`src/rtl/clock_pkg.sv`:
```
// Shared dial constants, widths, FSM state type and the hour-hand position helper
// for the minute-clock consumer.
package clock_pkg;

   localparam int MINUTES_PER_HOUR      = 60;
   localparam int HOURS_PER_DIAL        = 12;
   localparam int MINUTES_PER_HOUR_STEP = 12;
   localparam int MINUTE_W              = 6;
   localparam int HOUR_W                = 4;
   localparam int TICKS_PER_HOUR        = MINUTES_PER_HOUR / MINUTES_PER_HOUR_STEP;

   typedef enum logic [0:0] {
      RUN = 1'b0,
      ARM = 1'b1
   } state_e;

   // The hour hand creeps one tick every MINUTES_PER_HOUR_STEP minutes; worst case 11*5+4 = 59 fits in 6 bits.
   function automatic logic [MINUTE_W-1:0] hand_pos(input logic [HOUR_W-1:0]   hour,
                                                    input logic [MINUTE_W-1:0] minute);
      logic [MINUTE_W-1:0] base_s;
      base_s = MINUTE_W'(hour) * MINUTE_W'(TICKS_PER_HOUR);
      return base_s + (minute / MINUTE_W'(MINUTES_PER_HOUR_STEP));
   endfunction

endpackage

```
`src/rtl/minute_clock_sync.sv`:
```
// Brings the asynchronous minute square wave into the system clock domain and flags its rising edge.
// Optional glitch filter selected by MINUTE_CLOCK_FILTER_EN.
module minute_clock_sync #(
   parameter int SYNC_STAGES   = 2,
   parameter int FILTER_CYCLES = 4
) (
   input  logic clk,
   input  logic rst_n,
   input  logic minute_clock,
   output logic lvl,
   output logic rise
);

   if (SYNC_STAGES < 2 || SYNC_STAGES > 4) begin : g_bad_sync
      $error("minute_clock_sync: SYNC_STAGES must be in 2..4");
   end
   if (FILTER_CYCLES < 1) begin : g_bad_filter
      $error("minute_clock_sync: FILTER_CYCLES must be at least 1");
   end

   logic [SYNC_STAGES-1:0] sync_r;
   logic                   lvl_s;
   logic                   lvl_prev_r;

   // Synchronizer chain; resets high so a wave already high at reset never looks like a rise.
   always_ff @(posedge clk or negedge rst_n) begin
      if (!rst_n) begin
         sync_r <= {SYNC_STAGES{1'b1}};
      end else begin
         sync_r <= {sync_r[SYNC_STAGES-2:0], minute_clock};
      end
   end

`ifdef MINUTE_CLOCK_FILTER_EN
   localparam int CNT_W = $clog2(FILTER_CYCLES + 1);

   logic [CNT_W-1:0] cnt_r;
   logic             lvl_r;

   // Level only flips after FILTER_CYCLES consecutive disagreeing samples.
   always_ff @(posedge clk or negedge rst_n) begin
      if (!rst_n) begin
         lvl_r <= 1'b1;
         cnt_r <= {CNT_W{1'b0}};
      end else if (sync_r[SYNC_STAGES-1] != lvl_r) begin
         if (cnt_r == CNT_W'(FILTER_CYCLES - 1)) begin
            lvl_r <= ~lvl_r;
            cnt_r <= {CNT_W{1'b0}};
         end else begin
            cnt_r <= cnt_r + CNT_W'(1);
         end
      end else begin
         cnt_r <= {CNT_W{1'b0}};
      end
   end

   assign lvl_s = lvl_r;
`else
   assign lvl_s = sync_r[SYNC_STAGES-1];
`endif

   // Previous filtered level for edge detection.
   always_ff @(posedge clk or negedge rst_n) begin
      if (!rst_n) begin
         lvl_prev_r <= 1'b1;
      end else begin
         lvl_prev_r <= lvl_s;
      end
   end

   assign lvl  = lvl_s;
   assign rise = lvl_s & ~lvl_prev_r;

endmodule

```
`src/rtl/minute_hand_decoder.sv`:
```
// Minute/hour dial counter driven by the synchronized minute wave, with a valid/ready time-load port.
// Build option: MINUTE_CLOCK_FILTER_EN enables the glitch filter in minute_clock_sync.
module minute_hand_decoder
   import clock_pkg::*;
#(
   parameter int SYNC_STAGES   = 2,
   parameter int FILTER_CYCLES = 4
) (
   input  logic                systemClock,
   input  logic                resetN,
   input  logic                minuteClock,
   input  logic                setValid,
   output logic                setReady,
   input  logic [MINUTE_W-1:0] setMinute,
   input  logic [HOUR_W-1:0]   setHour,
   output logic [MINUTE_W-1:0] minuteOut,
   output logic [HOUR_W-1:0]   hourOut,
   output logic [MINUTE_W-1:0] hourHandPos,
   output logic                minuteTick,
   output logic                hourTick,
   output logic                setError
);

   logic                lvl_s;
   logic                rise_s;
   logic                xfer_s;
   logic                in_range_s;
   state_e              state_r, state_nx_s;
   logic [MINUTE_W-1:0] minute_r, minute_nx_s;
   logic [HOUR_W-1:0]   hour_r, hour_nx_s;
   logic [MINUTE_W-1:0] pos_r;
   logic                minute_tick_r, minute_tick_nx_s;
   logic                hour_tick_r, hour_tick_nx_s;
   logic                set_error_r, set_error_nx_s;
   logic                set_ready_r;

   minute_clock_sync #(
      .SYNC_STAGES  (SYNC_STAGES),
      .FILTER_CYCLES(FILTER_CYCLES)
   ) u_sync (
      .clk         (systemClock),
      .rst_n       (resetN),
      .minute_clock(minuteClock),
      .lvl         (lvl_s),
      .rise        (rise_s)
   );

   assign xfer_s     = setValid & set_ready_r;
   assign in_range_s = (setMinute <= MINUTE_W'(MINUTES_PER_HOUR - 1)) &&
                       (setHour   <= HOUR_W'(HOURS_PER_DIAL - 1));

   // Next state: a load beats a simultaneous rise; ARM waits for the wave to be seen low.
   always_comb begin
      state_nx_s       = state_r;
      minute_nx_s      = minute_r;
      hour_nx_s        = hour_r;
      minute_tick_nx_s = 1'b0;
      hour_tick_nx_s   = 1'b0;
      set_error_nx_s   = 1'b0;
      case (state_r)
         RUN: begin
            if (xfer_s) begin
               if (in_range_s) begin
                  minute_nx_s = setMinute;
                  hour_nx_s   = setHour;
                  state_nx_s  = ARM;
               end else begin
                  set_error_nx_s = 1'b1;
               end
            end else if (rise_s) begin
               minute_tick_nx_s = 1'b1;
               if (minute_r == MINUTE_W'(MINUTES_PER_HOUR - 1)) begin
                  minute_nx_s    = {MINUTE_W{1'b0}};
                  hour_tick_nx_s = 1'b1;
                  if (hour_r == HOUR_W'(HOURS_PER_DIAL - 1)) begin
                     hour_nx_s = {HOUR_W{1'b0}};
                  end else begin
                     hour_nx_s = hour_r + HOUR_W'(1);
                  end
               end else begin
                  minute_nx_s = minute_r + MINUTE_W'(1);
               end
            end else begin
               state_nx_s = RUN;
            end
         end
         ARM: begin
            if (!lvl_s) begin
               state_nx_s = RUN;
            end else begin
               state_nx_s = ARM;
            end
         end
         default: begin
            state_nx_s = RUN;
         end
      endcase
   end

   // State, counters and all outputs are registered together.
   always_ff @(posedge systemClock or negedge resetN) begin
      if (!resetN) begin
         state_r       <= RUN;
         minute_r      <= {MINUTE_W{1'b0}};
         hour_r        <= {HOUR_W{1'b0}};
         pos_r         <= {MINUTE_W{1'b0}};
         minute_tick_r <= 1'b0;
         hour_tick_r   <= 1'b0;
         set_error_r   <= 1'b0;
         set_ready_r   <= 1'b1;
      end else begin
         state_r       <= state_nx_s;
         minute_r      <= minute_nx_s;
         hour_r        <= hour_nx_s;
         pos_r         <= hand_pos(hour_nx_s, minute_nx_s);
         minute_tick_r <= minute_tick_nx_s;
         hour_tick_r   <= hour_tick_nx_s;
         set_error_r   <= set_error_nx_s;
         set_ready_r   <= (state_nx_s == RUN);
      end
   end

   assign setReady    = set_ready_r;
   assign minuteOut   = minute_r;
   assign hourOut     = hour_r;
   assign hourHandPos = pos_r;
   assign minuteTick  = minute_tick_r;
   assign hourTick    = hour_tick_r;
   assign setError    = set_error_r;

endmodule

```
`config.mk`:
```
export PLATFORM = asap7
export DESIGN_NAME = minute_hand_decoder
export DESIGN_NICKNAME = d
export VERILOG_FILES = /design/src/rtl/clock_pkg.sv /design/src/rtl/minute_clock_sync.sv /design/src/rtl/minute_hand_decoder.sv
export SDC_FILE = /design/constraint.sdc
export NUM_CORES = 1
export LEC_CHECK = 0
export BUFFER_PORTS_ARGS = -buffer_cell BUFx2_ASAP7_75t_R
export CAP_MARGIN = 40
export CORE_AREA = 1.2 1.2 9.5 9.7
export CORNER = BC
export CTS_BUF_LIST = BUFx4_ASAP7_75t_R
export CTS_CLUSTER_DIAMETER = 30
export DETAILED_ROUTE_END_ITERATION = 6
export DIE_AREA = 0 0 10.7 10.9
export HOLD_SLACK_MARGIN = 15.0
export PLACE_DENSITY = 0.53
export SETUP_SLACK_MARGIN = 15.0
export SLEW_MARGIN = 40
export SYNTH_ARGS = -nofsm -noshare
export SYNTH_HDL_FRONTEND = slang
export SYNTH_SLANG_ARGS = --single-unit
```
`constraint.sdc`:
```
# times in ps, capacitances in fF
create_clock -name systemClock -period 520 [get_ports systemClock]
set_clock_uncertainty 10 [all_clocks]
set_input_delay 52 -clock systemClock [delete_from_list [all_inputs] [get_ports systemClock]]
set_output_delay 52 -clock systemClock [all_outputs]
set_load 0.5 [all_outputs]
```
## Word level (Yosys, flattened, before mapping)

Cells that the tools add are included.

- Flip-flop bits (word level): 24
- Bits in latches: 0
- Memory bits (writable): 0
- Bits in read-only memories: 0
- Bits of input ports: 14
- Output and inout port bits: 20
- Memories: 0

- Add/sub/neg operators: 3
- Multipliers: 1
- Div/mod/pow operators: 1
- Magnitude comparators: 2
- Equal/unequal tests: 2
- Shifts and indexed selects: 0
- Mux-type cells: 25
- Bitwise logic cells: 5
- Reduce and logical (&&, ||, !) cells: 1

Operators with widths:

| kind | number |
|---|---|
| two-way mux 6 bit | 5 |
| two-way mux 4 bit | 6 |
| two-way mux 1 bit | 13 |
| adder 6 x 1 -> 6 bit (second input constant) | 1 |
| adder 6 bit | 1 |
| divider 6 x 4 -> 6 bit (second input constant) | 1 |
| equality test 6 bit (second input constant) | 1 |
| <= comparator 6 bit (second input constant) | 1 |
| multiplier 4 x 3 -> 6 bit (second input constant) | 1 |
| adder 4 x 1 -> 4 bit (second input constant) | 1 |
| equality test 4 bit (second input constant) | 1 |
| <= comparator 4 bit (second input constant) | 1 |
| inverter 1 bit | 3 |
| AND 1 bit | 2 |
| one-hot mux 1 bit (2 select lines) | 1 |
| logical AND 1 bit | 1 |

## Depth between registers and ports, before layout

Gate-level depths: netlist of the first run.

- Depth after elaboration: 8
- Gate-level depth with buffers: 15
- Depth with buffers taken out: 14

## Modules after synthesis

A second synthesis of the first run with hierarchy kept.

- Cell total of the unflattened synthesis: 188
- Area, all modules: 25.282 um2

By module, submodules not included:

| module | instances | cells an instance | area each (um2) |
|---|---|---|---|
| minute_hand_decoder | 1 | 181 | 23.838 |
| minute_clock_sync | 1 | 7 | 1.443 |

## Least setup slack after synthesis of the first run

Ideal clock, no wire load.

- Kind: reg-to-reg
- Start point: register minute_r[0], in the netlist minuteOut[0]
- End point: register pos_r[5], in the netlist hourHandPos[5]
- Data arrival time: 359.3 ps
- Data required time: 504.1 ps
- Setup slack: 144.7 ps
- Cell stages (with the launch flop): 14
- Path buffers: 1
- Path through: DFFASRHQNx1 > OR2x2 > OR3x1 > OR4x1 > OA211x2 > OR3x1 > BUFx3 > XNOR2x1 > XNOR2x2 > FAx1 > INVx1 > OR4x1 > AO21x1 > OA211x2

- Word-level cells in the longest chain between the ends: 7
- Elaborated cells between the ends (all ways): 14
- Classes of those cells: add/sub (2); mul (1); div (1); eq/ne (1); mux (9)

RTL lines:

| item | line | source |
|---|---|---|
| start: declaration | minute_hand_decoder.sv:29 | `logic [MINUTE_W-1:0] minute_r, minute_nx_s;` |
| start signal: assignment | minute_hand_decoder.sv:104 | `minute_r <= {MINUTE_W{1'b0}};` |
| start signal: assignment | minute_hand_decoder.sv:113 | `minute_r <= minute_nx_s;` |
| equality test 6 bit | minute_hand_decoder.sv:72 | `if (minute_r == MINUTE_W'(MINUTES_PER_HOUR - 1)) begin` |
| two-way mux 4 bit | minute_hand_decoder.sv:72 |  |
| two-way mux 4 bit | minute_hand_decoder.sv:70 | `end else if (rise_s) begin` |
| two-way mux 4 bit | minute_hand_decoder.sv:62 | `if (xfer_s) begin` |
| two-way mux 4 bit | minute_hand_decoder.sv:60 | `case (state_r)` |
| net hour_nx_s[2] | minute_hand_decoder.sv:30 | `logic [HOUR_W-1:0] hour_r, hour_nx_s;` |
| multiplier 4 x 3 -> 6 bit | clock_pkg.sv:21 | `base_s = MINUTE_W'(hour) * MINUTE_W'(TICKS_PER_HOUR);` |
| adder 6 bit | clock_pkg.sv:22 | `return base_s + (minute / MINUTE_W'(MINUTES_PER_HOUR_STEP));` |
| end signal: assignment | minute_hand_decoder.sv:106 | `pos_r <= {MINUTE_W{1'b0}};` |
| end signal: assignment | minute_hand_decoder.sv:115 | `pos_r <= hand_pos(hour_nx_s, minute_nx_s);` |
| end: declaration | minute_hand_decoder.sv:31 | `logic [MINUTE_W-1:0] pos_r;` |

The timed path passes the listed nets, and every way through them passes these cells.

## Worst setup path in the final report of the first run

- Start point: register minute_r[0], in the netlist minuteOut[0]
- End point: register pos_r[5], in the netlist hourHandPos[5]

- Word-level cells in the longest chain between the ends: 7
- Elaborated cells between the ends (all ways): 14
- Classes of those cells: add/sub (2); mul (1); div (1); eq/ne (1); mux (9)

RTL lines:

| item | line |
|---|---|
| adder 6 x 1 -> 6 bit or equality test 6 bit (tied branches) | minute_hand_decoder.sv:81, minute_hand_decoder.sv:72 |
| two-way mux 6 bit or two-way mux 4 bit (tied branches) | minute_hand_decoder.sv:72 |
| two-way mux 6 bit or two-way mux 4 bit (tied branches) | minute_hand_decoder.sv:70 |
| two-way mux 6 bit or two-way mux 4 bit (tied branches) | minute_hand_decoder.sv:62 |
| two-way mux 6 bit or two-way mux 4 bit (tied branches) | minute_hand_decoder.sv:60 |
| divider 6 x 4 -> 6 bit or multiplier 4 x 3 -> 6 bit (tied branches) | clock_pkg.sv:22, clock_pkg.sv:21 |
| adder 6 bit (*) | clock_pkg.sv:22 |

Every way passes the cells marked *; elsewhere a longest branch is shown, timed or not.

==> metrics.md, run 1 <==
| Metric | Value |
|---|---|
| Worst-path clk slew | 22 ps |
| R2R Path Start | minuteOut[0] |
| CTS tree | built |
| Synthesized area | 23.3 sq um |
| Final WL | 500 um |
| Seq/Total Area, Yosys | 0.390 |
| Hold Worst Slack | 16.2 ps |
| Final setup viols | 0 |
| Post-DP HPWL | 402 um |
| RSZ-0062 raised after global routing | false |
| Placed Cells incl. Taps | 287 |
| Overall power | 0.438 mW |
| N_diodes | 0 |
| Max_cap viols | 0 |
| 1st-iter DRT viols | 22 |
| Fin. max-slew vios | 0 |
| Initial Util | 0.350 |
| DR vias/cell | 6.10 |
| Hold Crit Class | input pin to async pin |
| Relative slew slack | 0.697 |
| Skew-Pair Late Insertion Delay | 41 ps |
| Post-synthesis compound-gate area fraction | 0.196 |
| Io pins | 34 |
| CTS root buf | BUFx4 |
| Routability Congestion | 0.540 |
| Pleak | 13.8 nW |
| Worst vdd ir | 2.44 mV |
| Die area | 117 sq um |
| XOR/XNOR Fraction of Synth Area | 0.0638 |
| CP required | 548 ps |
| Share of cells above drive strength 1 | 0.372 |
| Avg Inst Size Synth | 0.134 sq um |
| Area contributors post-synth | DFFASRHQNx1, INVx1, XNOR2x2, OA21x2, AND2x2 |
| Yosys reg bits | 24 |
| Final Hold Fails | 0 |
| Overall global routing resource usage | 0.0529 |
| Layout area overhead | 23.6% |
| Yosys cell types | 35 |
| Adder-cell share of the synthesized area | 0.0288 |
| Worst-margin pin slew | 97.1 ps |
| First-pass GRT wire length | 792 um |
| H-tree depth | 1 |
| Footprint of the multi-input gates | 12.1 sq um |
| Setup TNS | 0 ps |
| Syn Inst Count | 174 |
| Final nets | 251 |
| Leading area contributor after synthesis | DFFASRHQNx1 |
| Status | finished, final reports clean |
| Top cell type's share of synthesized area | 0.390 |
| FILL cells | 364 |
| Largest family of logic cells by synthesized area | simple AND/OR/NAND/NOR gates |
| FF+latch area | 9.10 sq um |
| FFs w/ async S/R, synth | 1.00 |
| Pwr per Cell Area | 15,200 nW/um^2 |
| Yosys Warn Count | 1 |
| Setup CP Type | flip-flop to flip-flop |
| PostCTS Resize Cnt | 0 |
| Most used DFF post-synth | DFFASRHQNx1 |
| Pin count of the biggest net entering global routing | 25 |
| Detailed Routing Iterations Pass 1 | 3 |
| Fin crit share | 0.767 |
| Final min period | 399 ps |
| Number of port buffers | 33 |
| Critical path fanouts, max | 8 |
| Sink Count | 24 |
| Routed vias | 1,792 |
| CP Capture Type | flip-flop |
| Simple-gate share of the synthesized area | 0.232 |
| R2R depth | 12 |
| Worst Path Arrival | 427 ps |
| CTS Buffer Depth | 2 |
| Setup crit start | minuteOut[0] |
| R2R setup slack | 121 ps |
| CTS buffer count | 3 |
| Die W | 10.7 um |
| Die H | 10.9 um |
| Most common cell in the synthesized netlist | INVx1 |
| Maximum clock rate | 2510 MHz |
| Top cells by instance count after synthesis | INVx1, DFFASRHQNx1, AND2x2, NOR2x1, OA21x2 |
| Vias in the first global route | 1,614 |
| # rows | 30 |
| Core area | 66.5 sq um |
| Final Non-Filler Cells | 294 |
| Drt wl/cell | 1.70 um |
| ANT nets after route | 0 |
| Post-route DRC | 0 |
| Grt total ovfl | 0 |
| Nature of the critical path startpoint | flip-flop |
through the flow:
| stage | instance area [sq um] | utilization | setup slack [ps] |
|---|---|---|---|
| final | 28.8 | 0.433 | 121 |
| after detailed placement | 28.2 | 0.424 | 120 |
| after global routing | 28.8 | 0.433 | 108 |
| after CTS | 28.8 | 0.433 | 120 |
| after floorplan | 24.3 | - | 145 |
| after global placement | 28.2 | 0.424 | 121 |
registers in the layout (all words and copies together) (netlist names):
register	count
minuteOut	6
state_r	1
u_sync.sync_r	2
u_sync.lvl_prev_r	1
setReady	1
minuteTick	1
hourTick	1
hourOut	4
hourHandPos	6
setError	1
worst max-delay path, cell delays in order (launching register included):
cell and delay, ps:
DFFASRHQNx1 60, OR2x2 27, OR3x1 28, OR4x1 35
OA211x2 25, OR3x1 39, XNOR2x1 26, XNOR2x2 23
FAx1 39, INVx1 16, OR4x1 26, AO21x1 15
OA211x2 25
cells by family (layout without fill, tap and decap cells):
logic type	Yosys count	in the layout
compound gates	38	38
xor+xnor	9	9
fa+ha+maj	4	4
buf+inv	41	78
flops	24	24
other cells	1	24
simple gates	57	57
path summary, 6_finish.rpt:
kind                                     to
hold / removal               hourHandPos[1]
setup / recovery             hourHandPos[5]
setup reg to reg             hourHandPos[5]
hold reg to reg            u_sync.sync_r[1]
max in group asynchronous  u_sync.sync_r[0]
min in group systemClock   u_sync.sync_r[1]
power breakdown:
| group | total, mW | switching [mW] | internal (mW) |
|---|---|---|---|
| sequential | 0.130 | 0.0269 | 0.103 |
| combinational | 0.270 | 0.134 | 0.136 |
| clock | 0.0375 | 0.0229 | 0.0146 |
| total | 0.438 | 0.183 | 0.254 |
layout make-up:
cell class	count	area share
clock inverters	1	0.00203
inverters	38	0.0618
multi-input cells	108	0.421
repair buffers	36	0.0911
clock buffers	3	0.0106
well taps	60	0.0608
tie cells	24	0.0365
flip-flops and latches	24	0.316
layout by cell type, fill, tap and decap left out, types with 2 or more instances in the layout:
cell type,synthesis,routed
TIEHIx1,1,24
XNOR2x1,3,3
OR2x2,2,2
INVx1,30,30
BUFx2,1,36
OR4x1,5,5
AND3x1,7,7
AND5x1,3,3
XNOR2x2,6,6
DFFASRHQNx1,24,24
NAND2x1,7,7
OA21x2,9,9
AO32x1,3,3
AOI22x1,2,2
BUFx4,0,3
AND4x1,4,4
OR3x1,5,5
AOI21x1,2,2
AO21x1,7,7
OA211x2,6,6
FAx1,2,2
OR5x1,2,2
OAI21x1,2,2
MAJx2,2,2
INVx2,8,9
AND2x2,10,10
AOI221x1,2,2
NOR2x1,10,10
routing by layer:
layer  global-route usage  vias to the layer above  wire [um]
M1                      -                      678          -
M2                  0.125                      998        205
M3                 0.0989                       95        235
M4                 0.0130                       21         38
M5                 0.0217                        0         21
M6                      0                        0          0
M7                      0                        -          0
repair_timing:
| action | in CTS | in global routing |
|---|---|---|
| setup buffers | 0 | 0 |
| hold buffers | 3 | 0 |
| setup endpoints to repair | 0 | 0 |
| hold endpoints to repair | 21 | 0 |
Power figures use the tool's default switching activity.
==> run 2, diff against run 1 <==
==> constraint.sdc (replaced) <==
# times in ps, capacitances in fF
create_clock -name systemClock -period 405 [get_ports systemClock]
set_clock_uncertainty 10 [all_clocks]
set_input_delay 40.5 -clock systemClock [delete_from_list [all_inputs] [get_ports systemClock]]
set_output_delay 40.5 -clock systemClock [all_outputs]
set_load 0.5 [all_outputs]
==> run 2 against run 1 <==
Via count is 1.3% lower. Combinational power increased by 33%. Core utilization grew 1.3 points. First-iteration DRC count is 45% lower. Total power is 31% higher. Hold slack better by 1.2 ps. Fmax is 7.8% higher. Cell count is 3.7% higher. Critical path type unchanged. Largest cell class unchanged. Routed wire length grew 3.6%.
==> metrics.md, run 2 (same netlist as run 1, synthesis figures left out) <==
| Metric | Value |
|---|---|
| Min-delay src | setMinute[4] |
| CP Capture Type | flip-flop (unchanged) |
| N_diodes | 0 (unchanged) |
| # rows | 30 (unchanged) |
| Setup crit start | minuteOut[0] (unchanged) |
| Critical path fanouts, max | 8 (unchanged) |
| Pre-CTS WS | 29.4 ps (was 120 ps) |
| DR vias/cell | 5.80 (was 6.10) |
| Pin count of the biggest net entering global routing | 21 (was 25) |
| Final WL | 518 um (was 500 um) |
| CP required | 423 ps (was 548 ps) |
| Hold Crit Class | input pin to flip-flop (was input pin to async pin) |
| Clk network pwr share | 0.083 (was 0.086) |
| Post-DP HPWL | 408 um (was 402 um) |
| Critical Path, Cell by Cell | OR2x2 > OR3x1 > OR4x1 > OA211x2 > OR3x2 > XNOR2x1 > XNOR2x2 > FAx1 > BUFx3 > AND2x2 > OA21x2 > OA211x2 (was OR2x2 > OR3x1 > OR4x1 > OA211x2 > OR3x1 > XNOR2x1 > XNOR2x2 > FAx1 > INVx1 > OR4x1 > AO21x1 > OA211x2) |
| Commonest non-fill, non-tap cell in the layout | BUFx2 (unchanged) |
| Worst Path Arrival | 388 ps (was 427 ps) |
| Die area | 117 sq um (unchanged) |
| Worst-path clk slew | 20 ps (was 22 ps) |
| Int Power | 0.335 mW (was 0.254 mW) |
| Final min period | 370 ps (was 399 ps) |
| Detailed Routing Iterations Pass 1 | 3 (unchanged) |
| Pwr per Cell Area | 19,300 nW/um^2 (was 15,200 nW/um^2) |
| Setup CP Type | flip-flop to flip-flop (unchanged) |
| Die H | 10.9 um (unchanged) |
| Worst path buffer plus inverter count | 1 (unchanged) |
| Worst-margin pin slew | 67.1 ps (was 97.1 ps) |
| Vias in the first global route | 1,710 (was 1,614) |
| Fin. max-slew vios | 0 (unchanged) |
| Relative slew slack | 0.790 (was 0.697) |
| Core area | 66.5 sq um (unchanged) |
| Sink Count | 24 (unchanged) |
| CTS Buffer Depth | 2 (unchanged) |
| Number of port buffers | 33 (unchanged) |
| Final nets | 262 (was 251) |
| Crit path max-delay cell type | DFFASRHQNx1 (unchanged) |
| Share of cells above drive strength 1 | 0.404 (was 0.372) |
| RSZ-0062 raised after global routing | false (unchanged) |
| Die W | 10.7 um (unchanged) |
| ANT nets after route | 0 (unchanged) |
| Flop pwr share | 0.291 (was 0.297) |
| M2 usage in global routing | 0.128 (was 0.125) |
| Fin worst setup slack | 35.0 ps (was 121 ps) |
| Maximum clock rate | 2700 MHz (was 2510 MHz) |
| Routability Congestion | 0.545 (was 0.540) |
| Final Hold Fails | 0 (unchanged) |
| M4 Resource Use GR | 0.0173 (was 0.0130) |
| Drt wl/cell | 1.70 um (about the same) |
| Comb power frac | 0.626 (was 0.617) |
| Layout area overhead | 27.3% (was 23.6%) |
| 1st-iter DRT viols | 12 (was 22) |
| R2R Path Start | minuteOut[0] (unchanged) |
| Status | finished, final reports clean (unchanged) |
| First-pass GRT wire length | 828 um (was 792 um) |
| H-tree depth | 1 (unchanged) |
| Most frequent cells in the layout | BUFx2, INVx1, DFFASRHQNx1, TIEHIx1 (unchanged) |
| M3 global-route usage | 0.103 (was 0.0989) |
| Routed vias | 1,768 (was 1,792) |
| CTS tree | built (unchanged) |
| Skew-Pair Late Insertion Delay | 40 ps (was 41 ps) |
| Pleak | 14.5 nW (was 13.8 nW) |
| Final setup viols | 0 (unchanged) |
| CP dominant cell by count | OA211x2 |
| Fin crit share | 0.913 (was 0.767) |
| Post-route DRC | 0 (unchanged) |
| FILL cells | 392 (was 364) |
| Initial Util | 0.350 (unchanged) |
| Worst vdd ir | 3.05 mV (was 2.44 mV) |
| Overall global routing resource usage | 0.0551 (was 0.0529) |
| Grt total ovfl | 0 (unchanged) |
| CTS root buf | BUFx4 (unchanged) |
| Io pins | 34 (unchanged) |
| Slowest stage delay, CP | 58 ps (was 60 ps) |
| Switching share of power | 0.415 (was 0.419) |
| Nature of the critical path startpoint | flip-flop (unchanged) |
| Most used routing layer | M2 (unchanged) |
| CTS buffer count | 3 (unchanged) |
| Setup TNS | 0 ps (unchanged) |
| Max_cap viols | 0 (unchanged) |
| Switching Power | 0.238 mW (was 0.183 mW) |
| Cell family with most CP delay | simple AND/OR/NAND/NOR gates (unchanged) |
-- run 2: cell types whose count changed in the layout (fill, tap and decap cells not counted) --
cell,before,now
OR3x1,5,4
BUFx2,36,43
OR3x2,0,1
BUFx3,0,4
-- run 2: tightest hold or removal path, stage by stage --
cell,delay [ps]
BUFx2,12
AOI221x1,15
INVx2,12
-- run 2: path summary, 6_finish.rpt --
path | depth (start not counted) | slack (ps) | endpoint
hold / removal | 3 | 17 | minuteOut[4]
hold reg to reg | 1 | 21 | u_sync.sync_r[1]
min in group asynchronous | 4 | 21 | u_sync.sync_r[0]
setup / recovery | 12 | 35 | hourHandPos[5]
setup reg to reg | 12 | 35 | hourHandPos[5]
max in group asynchronous | 5 | 313 | minuteTick
-- run 2: cell type report --
type | instances | area (sq um) | area share
multi-input cells | 108 | 12.1 | 0.409
flip-flops and latches | 24 | 9.10 | 0.307
repair buffers | 47 | 3.48 | 0.117
inverters | 38 | 1.78 | 0.0600
well taps | 60 | 1.75 | 0.0590
tie cells | 24 | 1.05 | 0.0354
clock buffers | 3 | 0.306 | 0.0103
clock inverters | 1 | 0.0583 | 0.00197
-- run 2: routing by layer --
metal / vias to the layer above / wire length [um]
M1: 699 / -
M2: 957 / 211
M3: 91 / 240
M4: 21 / 44
M5: 0 / 21
M6: 0 / 0
M7: - / 0
-- run 2: stage by stage --
step           power, mW  utilization  hold slack, ps  instances  cell area (sq um)
3_5_place_dp       0.525        0.428            21.1        290               28.5
5_1_grt            0.599        0.446            18.1        305               29.7
6_report           0.573        0.446            17.5        305               29.7
2_1_floorplan      0.456            -            4.71        197               24.3
3_3_place_gp       0.526        0.428            21.0        290               28.5
4_1_cts            0.574        0.445            15.5        304               29.6
-- run 2: power by group through the flow --
stage               clock (mW)  combinational [mW]  sequential, mW
floorplan                    0               0.295           0.161
global placement             0               0.356           0.170
detailed placement           0               0.355           0.170
CTS                     0.0490               0.358           0.167
global route            0.0509               0.378           0.170
finish                  0.0476               0.359           0.167
-- run 2: repair_timing --
action                                 CTS  global route
hold buffers                            10             0
setup buffers                            0             1
endpoints found under the hold margin   27             0
setup endpoints to repair                0             1
gates resized for setup                  0             1
==> run 3, diff against run 2 <==
--- a/config.mk
+++ b/config.mk
@@ -9,7 +9,6 @@
 export CAP_MARGIN = 40
 export CORE_AREA = 1.2 1.2 9.5 9.7
 export CORNER = BC
-export CTS_BUF_LIST = BUFx4_ASAP7_75t_R
 export CTS_CLUSTER_DIAMETER = 30
 export DETAILED_ROUTE_END_ITERATION = 6
 export DIE_AREA = 0 0 10.7 10.9
==> run 3 against run 2 <==
Global-route usage rose by 0.091 points. Sequential power hardly changed. Non-clock buffer count stayed put. Core utilization about the same. Via count grew 2.7%. Largest power group unchanged. Critical path depth is the same. Sequential cell count unchanged. Largest cell class unchanged.
==> metrics.md, run 3 (same netlist as run 1, synthesis figures left out) <==
| Metric | Value |
|---|---|
| Routed vias | 1,816 (was 1,768) |
| Routability Congestion | 0.545 (unchanged) |
| Core area | 66.5 sq um (unchanged) |
| Most frequent cells in the layout | BUFx2, INVx1, DFFASRHQNx1, TIEHIx1 (unchanged) |
| FILL cells | 391 (was 392) |
| Final setup viols | 0 (unchanged) |
| Worst-path clk slew | 32 ps (was 20 ps) |
| Relative slew slack | 0.794 (was 0.790) |
| Layout area overhead | 27.5% (was 27.3%) |
| Grt total ovfl | 0 (unchanged) |
| Fin util | 0.447 (was 0.446) |
| Vias in the first global route | 1,712 (was 1,710) |
| Setup CP Type | flip-flop to flip-flop (unchanged) |
| Die area | 117 sq um (unchanged) |
| Fin crit share | 0.920 (was 0.913) |
| Final instance area | 29.7 sq um (about the same) |
| CTS Buffer Depth | 2 (unchanged) |
| DRT M2 WL | 213 um (was 211 um) |
| Detailed Routing Iterations Pass 1 | 2 (was 3) |
| FF+latch area | 9.10 sq um (unchanged) |
| CP required | 420 ps (was 423 ps) |
| CTS buffer count | 3 (unchanged) |
| Overall global routing resource usage | 0.0561 (was 0.0551) |
| RSZ-0062 raised after global routing | false (unchanged) |
| DR vias/cell | 5.95 (was 5.80) |
| H-tree depth | 1 (unchanged) |
| Setup TNS | 0 ps (unchanged) |
| Hold Crit Class | input pin to flip-flop (unchanged) |
| CTS root buf | BUFx2 (was BUFx4) |
| Number of port buffers | 33 (unchanged) |
| 1st-iter DRT viols | 33 (was 12) |
| Overall power | 0.575 mW (was 0.573 mW) |
| Pwr per Cell Area | 19,400 nW/um^2 (was 19,300 nW/um^2) |
| Post-DP HPWL | 408 um (unchanged) |
| Final WL | 523 um (was 518 um) |
| Die H | 10.9 um (unchanged) |
| Share of cells above drive strength 1 | 0.404 (unchanged) |
| Final nets | 262 (unchanged) |
| Post-route DRC | 0 (unchanged) |
| Status | finished, final reports clean (unchanged) |
| CTS tree | built (unchanged) |
| ANT nets after route | 0 (unchanged) |
| Drt wl/cell | 1.71 um (was 1.70 um) |
| Fin. max-slew vios | 0 (unchanged) |
| CP Capture Type | flip-flop (unchanged) |
| Final min period | 373 ps (was 370 ps) |
| Max_cap viols | 0 (unchanged) |
| M3 wire length | 243 um (was 240 um) |
| Maximum clock rate | 2680 MHz (was 2700 MHz) |
| Initial Util | 0.350 (unchanged) |
| # rows | 30 (unchanged) |
| Final Hold Fails | 0 (unchanged) |
| Cell area after placement | 28.5 sq um (unchanged) |
| Critical path fanouts, max | 8 (unchanged) |
| Worst-margin pin slew | 65.9 ps (was 67.1 ps) |
| N_diodes | 0 (unchanged) |
| Worst vdd ir | 3.41 mV (was 3.05 mV) |
| Sink Count | 24 (unchanged) |
| Pin count of the biggest net entering global routing | 21 (unchanged) |
| Nature of the critical path startpoint | flip-flop (unchanged) |
| Commonest non-fill, non-tap cell in the layout | BUFx2 (unchanged) |
| First-pass GRT wire length | 837 um (was 828 um) |
| Io pins | 34 (unchanged) |
| Pleak | 14.5 nW (about the same) |
| Skew-Pair Late Insertion Delay | 37 ps (was 40 ps) |
| Worst Path Arrival | 387 ps (was 388 ps) |
| Die W | 10.7 um (unchanged) |
| Footprint of the multi-input gates | 12.1 sq um (unchanged) |
| Routed length on M4 | 45 um (was 44 um) |
## run 3: cell types whose count changed in the layout (fill, tap and decap cells not counted)
cell / delta
BUFx2: +3
BUFx8: +1
BUFx4: -3
INVx2: -1
## run 3: stage by stage
stage	setup WS [ps]	hold WS, ps	instances
floorplan	29.7	4.71	197
global placement	34.2	21.0	290
detailed placement	29.4	21.1	290
CTS	21.7	15.5	303
global route	18.7	16.9	305
finish	32.4	17.5	305
## run 3: critical path, stage by stage, from the launching register on
cell         delay (ps)
DFFASRHQNx1          61
OR2x2                27
OR3x1                28
OR4x1                35
OA211x2              25
OR3x2                35
XNOR2x1              17
XNOR2x2              30
FAx1                 21
BUFx3                21
AND2x2               15
OA21x2               14
OA211x2              18
## run 3: cell type report
class	instances	area share
sequential	24	0.306
multi-input combinational	108	0.409
tie	24	0.0353
timing repair buffer	47	0.117
clock buffer	4	0.0133
inverter	38	0.0599
tap	60	0.0589
## run 3: path summary, 6_finish.rpt
kind | endpoint | depth (start not counted) | start | slack, ps
min reg2reg | u_sync.sync_r[1] | 1 | u_sync.sync_r[0] | 22
min | minuteOut[4] | 3 | setMinute[4] | 17
max | hourHandPos[5] | 12 | minuteOut[0] | 32
min in group asynchronous | setReady | 4 | resetN | 25
max in group asynchronous | hourHandPos[0] | 5 | resetN | 310
max reg2reg | hourHandPos[5] | 12 | minuteOut[0] | 32
## run 3: timing repair
action | CTS | global route
endpoints found under the setup margin | 0 | 3
hold endpoints to repair | 23 | 1
hold buffers | 9 | 1
setup buffers | 0 | 1
resized for setup | 0 | 1
## run 3: per-layer routing
layer / vias up / GRT usage / part of all wire
M5: 0 / 0.0224 / 0.040
M1: 699 / - / -
M7: - / 0 / 0
M3: 106 / 0.104 / 0.46
M2: 991 / 0.131 / 0.41
M4: 20 / 0.0169 / 0.086
M6: 0 / 0 / 0
## run 3: report_power, final
part           leakage (nW)  total (mW)  switching [mW]  internal, mW
combinational          11.5       0.359           0.174         0.184
sequential             2.75       0.167          0.0342         0.132
clock                 0.283      0.0500          0.0287        0.0213
total                  14.5       0.575           0.237         0.338
